===== config.mk =====
export PLATFORM = ihp-sg13g2
export DESIGN_NAME = ow_slot_decoder
export DESIGN_NICKNAME = d
export VERILOG_FILES = /design/src/rtl/ow_slot_decoder.sv
export SDC_FILE = /design/constraint.sdc
export NUM_CORES = 1
export LEC_CHECK = 0
export BUFFER_PORTS_ARGS = -buffer_cell sg13g2_buf_2
export CAP_MARGIN = 40
export CORE_ASPECT_RATIO = 0.8
export CORE_MARGIN = 20
export CORE_UTILIZATION = 40
export DETAILED_ROUTE_END_ITERATION = 10
export PLACE_DENSITY_LB_ADDON = 0.2
export SYNTH_ARGS = -nofsm -noshare
export SYNTH_HDL_FRONTEND = slang
export SYNTH_SLANG_ARGS = --single-unit

===== constraint.sdc =====
create_clock -name clk -period 1.9 [get_ports clk]
set_input_delay 0.095 -clock clk [delete_from_list [all_inputs] [get_ports clk]]
set_output_delay 0.095 -clock clk [all_outputs]
set_load 0.005 [all_outputs]

===== src/rtl/ow_slot_decoder.sv =====
// 1-Wire slave slot timing: classifies master low periods into reset / write-0 / write-1,
// answers resets with a presence pulse and holds DQ low for read-0 slots.
module ow_slot_decoder #(
    parameter int CNT_W     = 16,
    parameter int T_RST_MIN = 4800,
    parameter int T_BIT_TH  = 300,
    parameter int T_PDH     = 300,
    parameter int T_PDL     = 1200,
    parameter int T_RD_HOLD = 300
) (
    input  logic clk,
    input  logic rst,
    input  logic dq,
    input  logic dq_rise,
    input  logic dq_fall,
    input  logic tx_en,
    input  logic tx_bit,
    output logic bit_valid,
    output logic bit_val,
    output logic reset_det,
    output logic tx_done,
    output logic dq_pull,
    output logic busy
);

    typedef enum logic [2:0] {IDLE, LOW, RD_HOLD, PRES_WAIT, PRES_DRIVE} state_t;

    // cnt is cleared on LOW entry, one cycle after the fall, so the low time is cnt+1
    // at the rise; the decode limits are shifted down by one to compensate.
    localparam logic [CNT_W-1:0] CNT_MAX = '1;
    localparam logic [CNT_W-1:0] RST_LIM = CNT_W'(T_RST_MIN - 1);
    localparam logic [CNT_W-1:0] BIT_LIM = CNT_W'(T_BIT_TH - 1);
    localparam logic [CNT_W-1:0] PDH_END = CNT_W'(T_PDH);
    localparam logic [CNT_W-1:0] PDL_END = CNT_W'(T_PDL - 1);
    localparam logic [CNT_W-1:0] RDH_END = CNT_W'(T_RD_HOLD - 1);

    state_t           state;
    logic [CNT_W-1:0] cnt;
    logic             slot_rd;
    logic             fall, rise;

    // edge pulses are qualified by the settled level so a stray pulse cannot open a slot
    assign fall = dq_fall & ~dq;
    assign rise = dq_rise & dq;

    always_ff @(posedge clk) begin
        if (rst) begin
            state     <= IDLE;
            cnt       <= '0;
            slot_rd   <= 1'b0;
            bit_valid <= 1'b0;
            bit_val   <= 1'b0;
            reset_det <= 1'b0;
            tx_done   <= 1'b0;
            dq_pull   <= 1'b0;
            busy      <= 1'b0;
        end else begin
            bit_valid <= 1'b0;
            reset_det <= 1'b0;
            tx_done   <= 1'b0;
            cnt       <= (cnt == CNT_MAX) ? cnt : cnt + 1'b1;
            case (state)
                IDLE, PRES_WAIT: begin
                    if (fall) begin
                        slot_rd <= tx_en;
                        cnt     <= '0;
                        busy    <= 1'b1;
                        dq_pull <= 1'b0;
                        state   <= (tx_en && !tx_bit) ? RD_HOLD : LOW;
                        if (tx_en && !tx_bit)
                            dq_pull <= 1'b1;
                    end else if (state == PRES_WAIT && cnt == PDH_END) begin
                        cnt     <= '0;
                        dq_pull <= 1'b1;
                        state   <= PRES_DRIVE;
                    end
                end
                LOW: begin
                    if (rise) begin
                        cnt <= '0;
                        if (cnt >= RST_LIM) begin
                            reset_det <= 1'b1;
                            state     <= PRES_WAIT;
                        end else begin
                            busy  <= 1'b0;
                            state <= IDLE;
                            if (slot_rd) begin
                                tx_done <= 1'b1;
                            end else begin
                                bit_valid <= 1'b1;
                                bit_val   <= (cnt < BIT_LIM);
                            end
                        end
                    end
                end
                RD_HOLD: begin
                    if (cnt == RDH_END) begin
                        cnt     <= '0;
                        dq_pull <= 1'b0;
                        tx_done <= 1'b1;
                        busy    <= 1'b0;
                        state   <= IDLE;
                    end
                end
                PRES_DRIVE: begin
                    if (cnt == PDL_END) begin
                        cnt     <= '0;
                        dq_pull <= 1'b0;
                        busy    <= 1'b0;
                        state   <= IDLE;
                    end
                end
                default: begin
                    cnt     <= '0;
                    dq_pull <= 1'b0;
                    busy    <= 1'b0;
                    state   <= IDLE;
                end
            endcase
        end
    end

endmodule


### Word level (Yosys, flattened, before mapping)

Cells that the tools add are included.

* register bits: 26
* word-level logic and storage cells: 77

* $add $sub $neg: 1
* $lt $le $gt $ge: 2
* eq/ne operators: 14
* multiplexer cells: 32
* bitwise gates (word level): 7
* reductions and logical operators: 12

Operators with widths (number)
* $mux 16: 6
* $pmux 16 s4: 1
* $eq 16x9->1 const B: 2
* $add 16x1->16 const B: 1
* $eq 16x11->1 const B: 1
* $eq 16x16->1 const B: 1
* $ge 16x13->1 const B: 1
* $lt 16x9->1 const B: 1
* $mux 3: 5
* $mux 1: 14
* $pmux 3 s4: 1
* $reduce_and 4->1: 3
* $ne 2x2->1 const B: 5
* $pmux 1 s4: 2
* $eq 3x2->1 const B: 2
* $not 1->1: 5
* $reduce_and 5->1: 1
* $mux 2: 2
* $reduce_or 4->1: 1
* $eq 3x1->1 const B: 1
* $eq 3x3->1 const B: 1
* $logic_not 3->1: 1
* $ne 3x3->1 const B: 1
* $reduce_or 3->1: 1
* 6 further kinds: 8

### Depth between registers and ports, before layout

Gate-level depths: netlist (run 1).

* depth in word-level cells: 5
* depth in mapped cells: 9
* gate-level depth less buffers: 6

### Worst setup path before layout (run 1)

Ideal clock, no wire load.

* path kind: register to register
* from: register cnt[0]
* to: register cnt[10]
* library setup time: 0.127 ns
* arrival: 1.253 ns
* data required time: 1.773 ns
* setup slack: 0.520 ns
* cell stages (with the launch flop): 10
* path buffers: 3
* cells stage by stage: dfrbpq_1 -> and4_1 -> buf_8 -> nand4_1 -> nor2_2 -> nand3_1 -> or2_1 -> buf_4 -> buf_16 -> a21oi_1

* word-level cells in the longest chain between the ends: 5
* elaborated cells on any way between the ends: 13
* classes of those cells: 1 x add/sub; 4 x eq/ne; 7 x mux; 1 x reduce/logical

Ends and longest elaborated chain
* from (decl): RTL line 38 `logic [CNT_W-1:0] cnt;`
* from (signal assigned): RTL line 61 `cnt <= (cnt == CNT_MAX) ? cnt : cnt + 1'b1;`
* $add 16x1->16, or another cell as far along: RTL line 61
* $mux 16 or $logic_and 1x1->1 (tied branches): RTL line 61, 72
* $mux 16: RTL line 72 `end else if (state == PRES_WAIT && cnt == PDH_END) begin`
* $mux 16: RTL line 64 `if (fall) begin`
* $pmux 16 s4 (*): RTL line 62 `case (state)`

Every way passes the cells marked *; elsewhere a longest branch is shown, timed or not.
A chain may end at the register's enable or synchronous reset.

### Worst setup path after layout (run 1)

* from: register cnt[0]
* to: register cnt[1]

The elaborated chain is that of the path after synthesis.

==> results of run 1 <==
==> kinds of logic (layout without fill, tap and decap cells) <==
kind of cell | after synthesis | in the layout
compound gates | 42 | 42
xor+xnor | 11 | 11
buf+inv | 15 | 34
flops | 26 | 26
mux | 2 | 2
other cells | 1 | 26
simple gates | 84 | 84
==> power groups by stage <==
stage               combinational, W  sequential (W)  clock (W)
CTS                         0.000277        0.000849   0.000234
global placement            0.000277        0.000859          0
global route                0.000309        0.000855   0.000252
floorplan                   0.000207        0.000850          0
finish                      0.000277        0.000852   0.000224
detailed placement          0.000272        0.000860          0
==> cells in the mapped netlist, types with 6 or more instances <==
library cell / n
nor2_1: 10
nor2b_1: 7
o21ai_1: 8
nor3_1: 12
a21oi_1: 23
nand2_1: 13
inv_1: 10
xnor2_1: 6
nand3_1: 7
and2_1: 6
dfrbpq_1: 26
==> final cells by class <==
| cell class | count | area share [%] |
|---|---|---|
| multi-input cells | 139 | 44.7 |
| clock inverters | 2 | 0.345 |
| tie cells | 26 | 5.97 |
| repair buffers | 17 | 4.60 |
| flip-flops and latches | 26 | 40.3 |
| clock buffers | 5 | 2.30 |
| inverters | 10 | 1.72 |
==> path summary, 6_finish.rpt <==
path | from | to | slack (ns) | depth (start not counted)
worst max-delay path | cnt[0]$_SDFF_PP0_ | cnt[1]$_SDFF_PP0_ | 0.20 | 7
worst min-delay path | rst | slot_rd$_SDFFE_PP0P_ | 0.06 | 2
worst max register to register | cnt[0]$_SDFF_PP0_ | cnt[1]$_SDFF_PP0_ | 0.20 | 7
worst min register to register | slot_rd$_SDFFE_PP0P_ | bit_valid$_SDFF_PP0_ | 0.31 | 1
==> through the flow <==
| stage | utilization (%) | area (um2) |
|---|---|---|
| finish | 46.8 | 3160 |
| detailed placement | 45.5 | 3080 |
| CTS | 46.8 | 3160 |
| global route | 46.8 | 3160 |
| global placement | 45.5 | 3080 |
| floorplan | - | 3030 |
==> worst max-delay path, stage by stage (launching register included) <==
cell      delay, ns
dfrbpq_1       0.25
and4_1         0.28
nand4_1        0.25
nor2_2         0.17
nand3_1        0.15
or2_1          0.22
buf_1          0.17
a21oi_1        0.09
==> state kept, by name (all words and copies together) (netlist names) <==
name,count
bit_val,1
bit_valid,1
busy,1
cnt,16
dq_pull,1
reset_det,1
slot_rd,1
state,3
tx_done,1
==> layer usage <==
metal	GRT usage, %	up-vias	share of wire [%]
Metal4	0	0	2.6
Metal5	0	-	0
Metal3	8.18	23	50
Metal1	-	723	-
Metal2	9.76	598	47
==> impl_metrics.ini, run 1 <==
[sta]
slew_viol_final = 0
relSlewSlack_pct = 80.3
hold_viol = 0
whs_ns = 0.0570
finalSetupViolCount = 0
drv_fanout = 0
setup_slack_ns = 0.196
worstMarginPinSlew_ns = 0.493
fmax_mhz = 587
grt_setup_unrepaired = false
skew_ns = 0.00577
tns_ns = 0
fin_crit_sh_pct = 89.7
min_period_ns = 1.70

[synth]
synth_area_leaders = dfrbpq_1 45%, a21oi_1 7.3%, nor3_1 3.8%
yosysUniqueCellTypes = 32
synth_compound_area_share_pct = 15.1
synthCells = 181
synth_comb_area_leader = simple AND/OR/NAND/NOR gates
yosys.area.top_type = dfrbpq_1
synth_area_per_cell_um2 = 15.7
synth_ff_type = dfrbpq_1
synth_area_um2 = 2850
synthSimpleGateAreaFrac_pct = 27.7
synth_top_area_share_pct = 44.7
synth_xor_area_share_pct = 5.61
synth-seq-cells = 26
synth.yosys.warnings = 1
synth.area.mux_share_pct = 1.27
synth-seq-area-share_pct = 44.7

[cts]
cts.sinks = 26
cts_resized = 0
numCtsBuffers = 5
root_buffer = buf_4
ctsHoldBuffers = 0
cts_tree = built
cts_setup_buffers = 0
htree_num_levels = 2
worstSkewPairLatency_ns = 0.20
ctsLongestPathBuffers = 2
path_clk_slew_ns = 0.05

[finish]
layout.cells.non_filler = 225
diodes = 0
layout-drive-gt1-share_pct = 10.2
fin_nets = 232
areaGrowthSynthToFinish_pct = 11.0
layout_common_cells = 26 x dfrbpq_1, 26 x tiehi, 23 x a21oi_1, 13 x nand2_1
multi_input_area_um2 = 1410
regArea_um2 = 1270
fill_cells = 426

[setup_path]
setup.worst_path.start_class = register
arrival_ns = 1.77
criticalPathCategory = reg -> reg
crit_fanout = 8
end_kind = register
cp.required_ns = 1.97

[route]
metal2Wirelength_mm = 2.24
detail-route-antenna-nets = 0
wl_mm = 4.77
wl_metal3_mm = 2.40
drt-initial-drc-count = 60
drc = 0
vias = 1344
wl_per_cell_um = 21.2
drtPass1Iterations = 4
dr_wl_metal4_um = 125
viasPerCell = 5.97

[global_routing]
grt_pass1_wl_mm = 7.96
grt_start_max_net_pins = 9
grtUsageTotal_pct = 4.46
grt_overflow = 0
grt_pass1_vias = 1393
antenna_found_initial = 0

[hold_path]
hold_path_class = in -> reg

[floorplan]
die_h_um = 115
die_x_um = 134
rows = 19
tap_cells = 0
die_area_um2 = 15500
initial_core_util_pct = 42.1
pin_count = 13
coreArea_um2 = 6760

[flow_run]
cap_violations = 0

[place]
dp_slack_ns = 0.220
dp.cells = 218
port_buffers = 12
gp_congestion = 0.453
hpwl_mm = 3.73

[power_and_ir_drop]
powerDensity_nw_per_um2 = 428
p_leak_nw = 232
p_int_w = 0.00103
pwr-share-clk_pct = 16.5
total_power_w = 0.00135
switching_share_pct = 23.7
pwr-share-seq_pct = 63.0
switching_power_w = 0.000321
comb_power_share_pct = 20.5
peakVddDrop_v = 0.00301

[status]
status = finished, final reports clean
Note: power is estimated with default switching activity, not from simulation.
==> run 2: changes to the inputs <==
--- a/config.mk
+++ b/config.mk
@@ -5,12 +5,13 @@
 export SDC_FILE = /design/constraint.sdc
 export NUM_CORES = 1
 export LEC_CHECK = 0
-export BUFFER_PORTS_ARGS = -buffer_cell sg13g2_buf_2
 export CAP_MARGIN = 40
 export CORE_ASPECT_RATIO = 0.8
 export CORE_MARGIN = 20
 export CORE_UTILIZATION = 40
 export DETAILED_ROUTE_END_ITERATION = 10
+export DONT_BUFFER_PORTS = 1
+export HOLD_SLACK_MARGIN = 0.12
 export PLACE_DENSITY_LB_ADDON = 0.2
 export SYNTH_ARGS = -nofsm -noshare
 export SYNTH_HDL_FRONTEND = slang
==> impl_metrics.ini, run 2 (synthesized netlist as in run 1, its figures left out) <==
[sta]
fmax_mhz = 577
min_period_ns = 1.73
hold_viol = 0
setup_slack_ns = 0.166
finalSetupViolCount = 0
fin_crit_sh_pct = 91.3
tns_ns = 0
grt_setup_unrepaired = false
drv_fanout = 0
worstMarginPinSlew_ns = 0.448
slew_viol_final = 0
skew_ns = 0.00501
relSlewSlack_pct = 82.1

[route]
wl_mm = 4.93
metal2Wirelength_mm = 2.56
drtPass1Iterations = 4
viasPerCell = 6.18
wl_per_cell_um = 22.8
wl_metal3_mm = 2.26
drc = 0
vias = 1335
drt-initial-drc-count = 53
detail-route-antenna-nets = 0
dr_wl_metal4_um = 111

[floorplan]
rows = 19
die_area_um2 = 15500
coreArea_um2 = 6760
pin_count = 13
initial_core_util_pct = 42.1
tap_cells = 0
die_x_um = 134
die_h_um = 115

[global_routing]
grtUsageTotal_pct = 4.43
antenna_found_initial = 0
grt_pass1_wl_mm = 7.89
grt_overflow = 0
grt_start_max_net_pins = 13
grt_pass1_vias = 1381

[place]
dp_slack_ns = 0.180
gp_congestion = 0.453
hpwl_mm = 3.97
port_buffers = 0

[cts]
cts_tree = built
worstSkewPairLatency_ns = 0.20
numCtsBuffers = 5
path_clk_slew_ns = 0.05
htree_num_levels = 2
root_buffer = buf_4
cts.sinks = 26
cts_setup_buffers = 0
ctsLongestPathBuffers = 2
cts_resized = 0

[finish]
largest_register = cnt
diodes = 0
areaGrowthSynthToFinish_pct = 9.18
biggestRegsByFlops = cnt (16), state (3)
largest_reg_flops = 16
fin_nets = 223
layout_common_cells = 26 x dfrbpq_1, 26 x tiehi, 23 x a21oi_1, 13 x nand2_1
fill_cells = 419
layout-drive-gt1-share_pct = 5.09

[setup_path]
end_kind = register
setup.worst_path.start_class = register
arrival_ns = 1.80
criticalPathCategory = reg -> reg
cp.required_ns = 1.97
crit_fanout = 8

[power_and_ir_drop]
pwr-share-clk_pct = 16.2
comb_power_share_pct = 20.2
switching_share_pct = 23.5
switching_power_w = 0.000315
peakVddDrop_v = 0.00462
pwr-share-seq_pct = 63.6
p_int_w = 0.00102
total_power_w = 0.00134
p_leak_nw = 236
powerDensity_nw_per_um2 = 431

[hold_path]
hold_path_class = in -> reg

[status]
status = finished, final reports clean

[flow_run]
cap_violations = 0
run 2: cell count changes in the layout (fill, tap and decap cells not counted), sizes merged:
| cell | change |
|---|---|
| dlygate4sd3 | +4 |
| buf | -13 |
run 2: per-stage QoR:
stage / area [um2] / util, % / instances / hold slack [ns]
4_1_cts: 3090 / 45.8 / 214 / 0.192
2_1_floorplan: 3030 / - / 206 / 0.201
3_3_place_gp: 2940 / 43.6 / 203 / 0.157
5_1_grt: 3110 / 46.0 / 216 / 0.205
6_report: 3110 / 46.0 / 216 / 0.195
3_5_place_dp: 2940 / 43.6 / 203 / 0.163
run 2: layout make-up:
class / count / area, um2 / share of cell area (%)
multi-input cells: 139 / 1410 / 45.5
clock inverters: 2 / 10.9 / 0.350
clock buffers: 5 / 72.6 / 2.34
tie cells: 26 / 189 / 6.07
repair buffers: 8 / 94.3 / 3.04
flip-flops and latches: 26 / 1270 / 41.0
inverters: 10 / 54.4 / 1.75
run 2: power by group through the flow:
stage / logic [W] / clock network (W) / registers (W)
floorplan: 0.000207 / 0 / 0.000850
global placement: 0.000253 / 0 / 0.000860
detailed placement: 0.000260 / 0 / 0.000863
CTS: 0.000268 / 0.000225 / 0.000852
global route: 0.000296 / 0.000240 / 0.000858
finish: 0.000271 / 0.000217 / 0.000853
run 2: repair_timing:
| item | 4_1_cts | 5_1_grt |
|---|---|---|
| hold buffers | 4 | 0 |
| endpoints found under the hold margin | 15 | 0 |
| endpoints found under the setup margin | 0 | 0 |
run 2: final timing paths:
check                           cells after the start  slack (ns)          startpoint              endpoint
worst min-delay path                                4        0.20             dq_rise  bit_val$_SDFFE_PP0P_
worst max-delay path                                7        0.17   cnt[0]$_SDFF_PP0_     cnt[1]$_SDFF_PP0_
worst min register to register                      2        0.31  cnt[14]$_SDFF_PP0_    cnt[14]$_SDFF_PP0_
worst max register to register                      7        0.17   cnt[0]$_SDFF_PP0_     cnt[1]$_SDFF_PP0_
run 2: layer usage:
layer | vias up | share of wire, % | global-route usage, %
Metal3 | 23 | 46 | 7.54
Metal1 | 703 | - | -
Metal4 | 0 | 2.2 | 0
Metal5 | - | 0 | 0
Metal2 | 609 | 52 | 10.5
run 2: worst max-delay path: stages, from the launching register on:
cell and delay [ns]:
dfrbpq_1 0.24, and4_1 0.27, nand4_1 0.24, nor2_2 0.16, nand3_1 0.16, or2_1 0.26, buf_1 0.18, a21oi_1 0.10
